$ cat src/rtl/fpu_result_fifo.sv
// fpu_result_fifo: first-word-fall-through result buffer for the FPU.
// Holds DEPTH {data, status} entries in a circular buffer, flags lost results
// with a sticky drop bit, and optionally accumulates status across results.
// Optional feature macro: FPU_RES_STICKY_EN adds the sticky_out port/register.
module fpu_result_fifo #(
  parameter int DEPTH = 4
) (
  input  logic                       clk,
  input  logic                       reset,
  input  logic                       res_valid_in,
  input  logic [31:0]                data_in,
  input  logic [3:0]                 status_in,
  input  logic                       clear_in,
  input  logic                       out_ready,
  output logic                       out_valid,
  output logic [31:0]                data_out,
  output logic [3:0]                 status_out,
  output logic [$clog2(DEPTH):0]     count_out,
  output logic                       full_out,
  output logic                       drop_out
`ifdef FPU_RES_STICKY_EN
  ,
  output logic [3:0]                 sticky_out
`endif
);

  localparam int AW = $clog2(DEPTH);
  localparam int CW = AW + 1;
  localparam logic [CW-1:0] DEPTH_C   = CW'(DEPTH);
  localparam logic [CW-1:0] CNT_ONE_C = CW'(1);
  localparam logic [CW-1:0] CNT_ZERO_C = CW'(0);
  localparam logic [AW-1:0] PTR_ONE_C = AW'(1);
  localparam logic [AW-1:0] PTR_ZERO_C = AW'(0);
  localparam logic [3:0]    STICKY_INIT_C = 4'b1000;

  // Storage and control state
  logic [35:0]   mem_q [DEPTH];
  logic [35:0]   mem_d [DEPTH];
  logic [AW-1:0] wr_ptr_q, wr_ptr_d;
  logic [AW-1:0] rd_ptr_q, rd_ptr_d;
  logic [CW-1:0] count_q, count_d;
  logic          drop_q, drop_d;

  // Per-cycle handshake decisions
  logic          not_empty_s;
  logic          pop_s;
  logic          push_s;
  logic          drop_event_s;
  logic [35:0]   head_s;

  // Sticky status merge: AND for EXACT, OR for the exception flags.
  function automatic logic [3:0] merge_status(input logic [3:0] acc,
                                              input logic [3:0] st);
    merge_status = {acc[3] & st[3], acc[2:0] | st[2:0]};
  endfunction

  // Handshake decode: a pop frees a slot for a same-cycle push when full.
  always_comb begin
    not_empty_s  = (count_q != CNT_ZERO_C);
    pop_s        = not_empty_s & out_ready;
    push_s       = res_valid_in & ((count_q != DEPTH_C) | pop_s);
    drop_event_s = res_valid_in & ~push_s;
    head_s       = mem_q[rd_ptr_q];
  end

  // Next-state for storage, pointers, occupancy and drop flag.
  always_comb begin
    mem_d    = mem_q;
    wr_ptr_d = wr_ptr_q;
    rd_ptr_d = rd_ptr_q;
    count_d  = count_q;
    drop_d   = drop_q;

    if (push_s) begin
      mem_d[wr_ptr_q] = {data_in, status_in};
      wr_ptr_d        = wr_ptr_q + PTR_ONE_C;
    end else begin
      wr_ptr_d = wr_ptr_q;
    end

    if (pop_s) begin
      rd_ptr_d = rd_ptr_q + PTR_ONE_C;
    end else begin
      rd_ptr_d = rd_ptr_q;
    end

    case ({push_s, pop_s})
      2'b10:   count_d = count_q + CNT_ONE_C;
      2'b01:   count_d = count_q - CNT_ONE_C;
      default: count_d = count_q;
    endcase

    // A drop in the same cycle as clear wins, so the loss is never hidden.
    if (clear_in) begin
      drop_d = drop_event_s;
    end else begin
      drop_d = drop_q | drop_event_s;
    end
  end

  // Control registers with synchronous reset taking priority over all traffic.
  always_ff @(posedge clk) begin
    if (reset) begin
      wr_ptr_q <= PTR_ZERO_C;
      rd_ptr_q <= PTR_ZERO_C;
      count_q  <= CNT_ZERO_C;
      drop_q   <= 1'b0;
    end else begin
      wr_ptr_q <= wr_ptr_d;
      rd_ptr_q <= rd_ptr_d;
      count_q  <= count_d;
      drop_q   <= drop_d;
    end
  end

  // Entry storage; contents are don't-care after reset since count gates them.
  always_ff @(posedge clk) begin
    if (reset) begin
      mem_q <= mem_q;
    end else begin
      mem_q <= mem_d;
    end
  end

`ifdef FPU_RES_STICKY_EN
  logic [3:0] sticky_q, sticky_d;
  logic [3:0] sticky_base_s;

  // Sticky accumulation: clear restarts from the neutral value before merging.
  always_comb begin
    sticky_base_s = sticky_q;
    sticky_d      = sticky_q;
    if (clear_in) begin
      sticky_base_s = STICKY_INIT_C;
    end else begin
      sticky_base_s = sticky_q;
    end
    if (push_s) begin
      sticky_d = merge_status(sticky_base_s, status_in);
    end else begin
      sticky_d = sticky_base_s;
    end
  end

  // Sticky status register.
  always_ff @(posedge clk) begin
    if (reset) begin
      sticky_q <= STICKY_INIT_C;
    end else begin
      sticky_q <= sticky_d;
    end
  end

  // Sticky output straight from its register.
  always_comb begin
    sticky_out = sticky_q;
  end
`endif

  // Output drive: head entry falls through while valid, zeros otherwise.
  always_comb begin
    out_valid = not_empty_s;
    count_out = count_q;
    full_out  = (count_q == DEPTH_C);
    drop_out  = drop_q;
    if (not_empty_s) begin
      data_out   = head_s[35:4];
      status_out = head_s[3:0];
    end else begin
      data_out   = 32'h0000_0000;
      status_out = 4'b0000;
    end
  end

endmodule

$ cat config.mk
export PLATFORM = asap7
export DESIGN_NAME = fpu_result_fifo
export DESIGN_NICKNAME = d
export VERILOG_FILES = /design/src/rtl/fpu_result_fifo.sv
export SDC_FILE = /design/constraint.sdc
export NUM_CORES = 1
export LEC_CHECK = 0
export BUFFER_PORTS_ARGS = -buffer_cell BUFx4_ASAP7_75t_R
export CAP_MARGIN = 20
export CORE_MARGIN = 1
export CORE_UTILIZATION = 55
export CORNER = TC
export CTS_BUF_LIST = BUFx4_ASAP7_75t_R BUFx8_ASAP7_75t_R
export DETAILED_ROUTE_END_ITERATION = 10
export PLACE_DENSITY = 0.87
export SYNTH_ARGS = -nofsm -noshare
export SYNTH_HDL_FRONTEND = slang
export SYNTH_SLANG_ARGS = --single-unit
$ cat constraint.sdc
# times in ps, capacitances in fF
create_clock -name clk -period 760 [get_ports clk]
set_input_delay 76 -clock clk [delete_from_list [all_inputs] [get_ports clk]]
set_output_delay 76 -clock clk [all_outputs]
set_load 2 [all_outputs]
==> impl_metrics.ini, run 1 <==
[sta]
fin_skew_ps = 4.11
fin_ws_ps = 213
clock.fmax_mhz = 1830
whs_ps = 21.8
drv_slew = 0
hold_viol = 0
setup_viol = 0
relSlewSlack = 0.180
max_slew.worst_pin.slew_ps = 262
period_share = 0.720
rsz0062_at_grt = no
fin_crit_ps = 547
fin_tns_setup_ps = 0

[setup_path]
crit_required_ps = 684
crit_type = reg -> out
reg2reg_depth = 4
r2r-start = count_out[1]
cp.arrival_ps = 471
slowest_delay_ps = 130
critPathLaunchType = register
worst-path-max-fanout = 88
r2r_setup_slack_ps = 311
r2r-end = mem_q[83]
slowest_stage = DFFHQNx3
path_buf_inv = 2
cp_cell_sequence = BUFx6f, NAND2x1, OA211x2, OA21x2, BUFx4
cpLargestDelayFamily = flip-flops
endpoint_kind = primary output

[cells_and_area]
fin_nets = 970
drive_gt1_frac = 0.334
area.growth.synth_to_final_pct = 9.36
register_area_sq_um = 44.4
multiInputGateArea_sq_um = 49.5
n_antenna_cell = 0
fillerInstances = 995

[clock_network]
cts_resized = 0
cts_hold_buf = 0
cts_max_level = 4
cts_root_buf = BUFx4
cts_num_sinks = 152
cts_tree = built
clk_latency_ps = 78
cts_setup_buffers = 0
cts_buffers = 17
clk_pin_slew_ps = 17
cts_buffer_depth = 2

[synthesis]
yosys.area_share.simple = 0.210
synth_compound_area_frac = 0.246
ys_types = 33
ys_top_cells_by_area = DFFHQNx1 (41%), AND3x1 (9.1%), OA211x2 (8.0%)
synth-xor-area-share = 0.00448
synth_cells = 896
postSynthNetCount = 937
ys_seq_area_frac = 0.413
synth_comb_area_leader = compound AO/OA/AOI/OAI gates
yosysTopAreaCellShare = 0.413
ys_ff_latch = 152
syn-mean-instance-area_sq_um = 0.120
yosys.area.top_type = DFFHQNx1
synth_area_sq_um = 107
synth.yosys.warnings = 1
synth_fa_ha_area_frac = 0

[die]
start_util = 0.559
die-area_sq_um = 255
die_y_microns = 16.0
ios = 83
die_w_microns = 16.0
num_rows = 51
core_sq_um = 192

[global_route]
grt_usage = 0.0969
grt-ovfl-total = 0
grt_max_degree = 89
grt_pass1_vias = 6840
grt_pass1_wl_microns = 3250

[pwr]
intPower_mw = 0.550
power_mw = 0.747
p_per_area_nw_per_um2 = 6360
switching_share = 0.264
ir_drop_mv = 1.76
comb_power_share = 0.247
p_clk_frac = 0.251
power.leakage_nw = 108
power_switching_mw = 0.197
seqPwrFrac = 0.502

[routing]
routed-via-count = 7645
antenna_left = 0
post_drt_wl_per_cell_microns = 1.98
drt-vias-per-instance = 7.32
drtPass1Iterations = 4
drt_iter0_markers = 190
route.detailed.drc = 0
wl_microns = 2060

[worst_hold_path]
hold_path_end = rd_ptr_q[0]
hold-path-cell-count = 2
hold_class = in -> reg
worstHoldStart = reset

[placed_design]
place_ws_ps = 325
dp_hpwl_microns = 1200
gp_congestion = 0.526
port_buffers = 82

[run_status]
status = complete, no violations

[flow_run]
cap_violations = 0
state kept, by name, indices dropped and copies added (netlist names):
| register | cells |
|---|---|
| count_out | 3 |
| drop_out | 1 |
| mem_q | 144 |
| rd_ptr_q | 2 |
| wr_ptr_q | 2 |
power by group through the flow:
stage / registers (mW) / logic (mW) / clock network [mW]
finish: 0.375 / 0.184 / 0.188
global route: 0.378 / 0.194 / 0.195
CTS: 0.375 / 0.184 / 0.188
detailed placement: 0.383 / 0.182 / 0
global placement: 0.383 / 0.180 / 0
floorplan: 0.377 / 0.156 / 0
cells by family after synthesis:
kind of cell,Yosys count
AND/OR/NAND/NOR,249
AO/OA/AOI/OAI,259
XOR/XNOR,3
buffers and inverters,233
flip-flops,152
layout by cell type (no fill, tap or decap), types with 2 or more instances in the layout:
cell      instances
AND3x1          112
OA21x2           72
INVx2             6
OA211x2          74
INVx3             3
DFFHQNx1        151
INVx1           154
XOR2x2            2
AO21x2           27
NOR2x1            3
BUFx4            85
AND2x2            2
NOR2x2            2
NAND3x1           2
NAND2x2           4
BUFx3             8
BUFx8            21
AND4x1            4
OR4x1             3
OR3x1            40
NAND2x1          72
AO21x1           82
how the worst max path moves through the flow:
stage	slack (ps)	end	cells past startpoint	start
5_1_grt	195	data_out[8]	5	rd_ptr_q[0]
4_1_cts	252	data_out[6]	5	rd_ptr_q[0]
3_5_place_dp	325	mem_q[80]	4	out_ready
6_report	213	data_out[8]	5	rd_ptr_q[0]
3_3_place_gp	326	mem_q[84]	4	out_ready
2_1_floorplan	482	data_out[31]	5	rd_ptr_q[0]
through the flow:
step                utilization  std cells  area, sq um
floorplan                     -        896          107
detailed placement        0.588       1012          113
CTS                       0.612       1044          117
global route              0.612       1044          117
finish                    0.612       1044          117
global placement          0.588       1012          113
per-layer routing:
metal  part of all wire  wire length, microns  vias up  GRT usage
M3                 0.48                   986      443      0.189
M7                    0                     0        -          0
M5                0.029                    60        2     0.0300
M2                 0.39                   805     4087      0.230
M6                    0                     0        0          0
M1                    -                     -     3045          -
M4                 0.10                   212       68     0.0242
area by class of cell:
| type | instances | area share |
|---|---|---|
| multi-input combinational | 511 | 0.421 |
| sequential | 152 | 0.378 |
| timing repair buffer | 91 | 0.0785 |
| inverter | 156 | 0.0585 |
| clock buffer | 24 | 0.0339 |
| tap | 102 | 0.0253 |
| clock inverter | 8 | 0.00447 |
synthesized netlist by cell type:
| cell type | number |
|---|---|
| NOR2x2 | 2 |
| NAND2x2 | 4 |
| AO21x1 | 82 |
| AND3x1 | 112 |
| AOI21x1 | 1 |
| XNOR2x2 | 1 |
| AO22x1 | 1 |
| NAND2x1 | 72 |
| INVx2 | 1 |
| BUFx2 | 54 |
| BUFx3 | 9 |
| BUFx4f | 3 |
| AND2x2 | 2 |
| INVx1 | 154 |
| NAND3x1 | 2 |
| NOR3x1 | 1 |
| INVx3 | 1 |
| AO21x2 | 27 |
| OA33x2 | 1 |
| OR5x1 | 1 |
| OR2x2 | 1 |
| NOR2x1 | 3 |
| XOR2x2 | 2 |
| BUFx6f | 11 |
| DFFHQNx1 | 152 |
| AND4x1 | 4 |
| OA21x2 | 72 |
| OR3x1 | 40 |
| OR3x2 | 1 |
| OA22x2 | 1 |
| OR4x1 | 3 |
| AND4x2 | 1 |
| OA211x2 | 74 |
Note: power is estimated with default switching activity, not from simulation.
==> run 2: changes to the inputs <==
- PLACE_DENSITY: 0.87 -> 0.9
- clock period: 760 -> 475 ps (I/O delays scaled with it)
==> run 2 against run 1 <==
Net effect:
- setup slack worse by 160 ps
- sequential power is 59% higher
- clock power rose by 59%
- core utilization is 0.23 points higher
- non-clock buffer count grew 6
- register-to-register slack worse by 170 ps
- critical endpoint is now data_out[24]
==> impl_metrics.ini, run 2 (synthesis results as in run 1) <==
[run_status]
status = complete, no violations

[die]
num_rows = 51
start_util = 0.559
die_w_microns = 16.0
die-area_sq_um = 255
die_y_microns = 16.0
core_sq_um = 192
ios = 83

[pwr]
ir_drop_mv = 3.10
p_per_area_nw_per_um2 = 10100
power.leakage_nw = 109
power_mw = 1.19

[global_route]
grt_usage = 0.101
grt-ovfl-total = 0
grt_pass1_vias = 7156
grt_pass1_wl_microns = 3390
grt_max_degree = 58

[worst_hold_path]
hold_path_end = mem_q[60]
hold-path-cell-count = 3
worstHoldStart = data_in[20]
hold_class = in -> reg

[clock_network]
cts_buffers = 17
cts_max_level = 4
cts_setup_buffers = 0
cts_hold_buf = 2
cts_resized = 0
clk_latency_ps = 78
cts_tree = built
cts_num_sinks = 152
cts_root_buf = BUFx4
cts_buffer_depth = 2
clk_pin_slew_ps = 18

[placed_design]
dp_cells = 1016
place_area_sq_um = 113
place_ws_ps = 141
dp_hpwl_microns = 1290
gp_congestion = 0.526
port_buffers = 82

[cells_and_area]
fin_nets = 976
drive_gt1_frac = 0.339
post-route-util = 0.614
largest_reg_flops = 144
fin_cells = 1050
design_area_sq_um = 118
n_antenna_cell = 0
mostFrequentLayoutCell = INVx1
final_cell_mix = INVx1 (154), DFFHQNx1 (151), AND3x1 (112), BUFx4 (86), AO21x1 (82)
largest_register = mem_q
fillerInstances = 995
area.growth.synth_to_final_pct = 9.77

[routing]
antenna_left = 0
top_layer = M5
post_drt_wl_per_cell_microns = 2.01
routed-wl-m3_microns = 1020
drt-vias-per-instance = 7.40
wl_microns = 2110
route.m4.wl_microns = 290
drt_iter0_markers = 219
route.detailed.drc = 0
drtPass1Iterations = 4
routed-via-count = 7772
wirelength_m2_microns = 749

[sta]
rsz0062_at_grt = no
period_share = 0.884
fin_crit_ps = 420
max_slew.worst_pin.slew_ps = 238
clock.fmax_mhz = 2380
setup_viol = 0
fin_ws_ps = 55.2
fin_skew_ps = 4.46
relSlewSlack = 0.255
drv_slew = 0
hold_viol = 0
whs_ps = 9.11
fin_tns_setup_ps = 0

[setup_path]
r2r_setup_slack_ps = 136
crit_required_ps = 428
cp.arrival_ps = 372
endpoint_kind = primary output
reg2reg_depth = 4
r2r-start = count_out[2]
critPathLaunchType = register
crit_type = reg -> out
worst-path-max-fanout = 37
r2r-end = mem_q[6]

[flow_run]
cap_violations = 0
-- run 2: changes by cell type in the layout (fill, tap and decap cells not counted) --
cell   previous run  this run
BUFx2             0         2
BUFx8            21        20
INVx3             3         6
INVx2             6         4
BUFx4            85        86
BUFx3             8        12
INVx4             1         0
-- run 2: where the power goes --
group	switching [mW]	total, mW	internal [mW]
Combinational	0.130	0.299	0.168
Sequential	0.0507	0.598	0.547
Clock	0.136	0.298	0.161
Total	0.317	1.19	0.877
-- run 2: final cells by class --
class | instances | area (sq um) | area share
Tap cell | 102 | 2.97 | 0.0252
Inverter | 156 | 6.87 | 0.0583
Clock buffer | 24 | 3.91 | 0.0332
Sequential cell | 152 | 44.4 | 0.376
Timing Repair Buffer | 97 | 9.71 | 0.0824
Clock inverter | 8 | 0.539 | 0.00458
Multi-Input combinational cell | 511 | 49.5 | 0.420
-- run 2: how the worst max path moves through the flow --
stage	startpoint	depth (start not counted)	to	slack (ps)
after floorplan	rd_ptr_q[0]	5	data_out[31]	226
after global placement	rd_ptr_q[0]	5	data_out[11]	144
after CTS	rd_ptr_q[0]	5	data_out[24]	56
final	rd_ptr_q[0]	5	data_out[24]	55
after global routing	rd_ptr_q[1]	4	data_out[19]	41
after detailed placement	reset	5	mem_q[63]	141
-- run 2: worst max-delay path, cell delays in order, from the launching register on --
cell and delay [ps]:
DFFHQNx3 101, BUFx3 75, NAND2x1 18, OA211x2 42, OA21x2 25, BUFx4 27
-- run 2: routing by layer --
layer | vias up | GRT usage
M7 | - | 0
M6 | 0 | 0
M5 | 0 | 0.0231
M4 | 64 | 0.0358
M3 | 556 | 0.201
M2 | 4095 | 0.230
M1 | 3057 | -
==> run 3: changes to the inputs <==
- CORE_UTILIZATION: 55 -> 40
- PLACE_DENSITY: 0.9 -> 0.7
- clock period: 475 -> 400 ps (I/O delays scaled with it)
==> run 3 against run 2 <==
Net effect:
- cell area is 2.9% higher
- via count up 0.31%
- non-clock buffer count increased by 38
- die area grew 32%
- power rose by 19%
- clock power is 17% higher
- worst hold slack worse by 4.6 ps
- global-route usage is 2.0 points lower
- register-to-register slack got worse by 53 ps
- combinational power up 20%
- sequential cell count unchanged
==> impl_metrics.ini, run 3 (synthesis results as in run 1) <==
[run_status]
status = complete, no violations

[die]
core_sq_um = 264
die_w_microns = 18.4
die_y_microns = 18.4
ios = 83
num_rows = 60
die-area_sq_um = 338
start_util = 0.406

[sta]
whs_ps = 4.54
relSlewSlack = 0.506
setup_viol = 0
max_slew.worst_pin.slew_ps = 158
fin_skew_ps = 6.13
fin_tns_setup_ps = 0
clock.fmax_mhz = 2600
period_share = 0.960
drv_slew = 0
fin_crit_ps = 384
hold_viol = 0
rsz0062_at_grt = no

[routing]
wl_microns = 2250
drtPass1Iterations = 4
drt_iter0_markers = 171
routed-via-count = 7796
routed-wl-m3_microns = 1040
post_drt_wl_per_cell_microns = 2.03
route.detailed.drc = 0
route.m4.wl_microns = 198
drt-vias-per-instance = 7.05
antenna_left = 0
wirelength_m2_microns = 960

[placed_design]
port_buffers = 82
gp_congestion = 0.529
dp_cells = 1035
place_area_sq_um = 114
dp_hpwl_microns = 1310

[setup_path]
slowest_delay_ps = 95
worst-path-max-fanout = 56
crit_type = reg -> out
crit_required_ps = 360
cp.arrival_ps = 344
critPathLaunchType = register
slowest_stage = DFFHQNx3
r2r_setup_slack_ps = 83
cp_cell_sequence = BUFx10, NAND2x1, OA211x2, OA21x2, BUFx4
endpoint_kind = primary output

[clock_network]
cts_buffers = 17
cts_num_sinks = 152
cts_tree = built
cts_buffer_depth = 2
clk_latency_ps = 80
clk_pin_slew_ps = 18
cts_root_buf = BUFx4
cts_max_level = 4

[flow_run]
cap_violations = 0

[cells_and_area]
fillerInstances = 1363
design_area_sq_um = 121
register_area_sq_um = 44.4
area.growth.synth_to_final_pct = 13.0
largest_register = mem_q
final_cell_mix = INVx1 (154), DFFHQNx1 (151), AND3x1 (112), BUFx4 (85), AO21x1 (82)
n_antenna_cell = 0
mostFrequentLayoutCell = INVx1
largest_reg_flops = 144
fin_nets = 1014
multiInputGateArea_sq_um = 49.5
fin_cells = 1106
post-route-util = 0.459
drive_gt1_frac = 0.364

[global_route]
grt_max_degree = 78
grt_pass1_vias = 6984
grt-ovfl-total = 0
grt_usage = 0.0807
grt_pass1_wl_microns = 3530

[pwr]
power.leakage_nw = 112
ir_drop_mv = 3.90
p_per_area_nw_per_um2 = 11700

[worst_hold_path]
hold_class = in -> reg
## run 3: routing by layer
metal | GRT usage | share of wire | vias up
M5 | 0.0197 | 0.020 | 0
M3 | 0.150 | 0.46 | 409
M7 | 0 | 0 | -
M4 | 0.0223 | 0.088 | 57
M1 | - | - | 3133
M2 | 0.203 | 0.43 | 4197
M6 | 0 | 0 | 0
## run 3: timing repair
action	in CTS	in global routing
gates resized for setup	0	0
endpoints found under the hold margin	11	64
setup endpoints to repair	0	34
setup buffers	0	1
hold buffers	8	30
## run 3: power breakdown
group          switching (mW)  leakage (nW)  internal [mW]
Combinational           0.154          71.4          0.205
Sequential             0.0580          34.9          0.649
Clock                   0.173          5.65          0.176
## run 3: worst max-delay path, delay by kind of cell (launching register included)
| kind | cells | cell delay (ps) |
|---|---|---|
| buffers and inverters | 2 | 75 |
| and+or+nand+nor | 1 | 25 |
| DFF | 1 | 95 |
| AOI/OAI and AO/OA | 2 | 52 |
## run 3: path summary, 6_finish.rpt
check | startpoint | to | depth (start not counted)
hold reg to reg | mem_q[101] | mem_q[101] | 2
setup / recovery | rd_ptr_q[0] | data_out[5] | 5
setup reg to reg | count_out[1] | mem_q[80] | 4
hold / removal | data_in[13] | mem_q[125] | 3
## run 3: area by class of cell
type                    count  area share
clock inverters            11     0.00733
well taps                 120      0.0289
repair buffers            135       0.105
multi-input cells         511       0.408
flip-flops and latches    152       0.366
inverters                 156      0.0566
clock buffers              21      0.0285
## run 3: per-stage QoR
stage	worst slack, ps	total power, mW
after floorplan	151	1.01
after global placement	90.4	1.07
after detailed placement	90.2	1.07
after CTS	5.45	1.42
after global routing	5.00	1.46
final	15.9	1.42
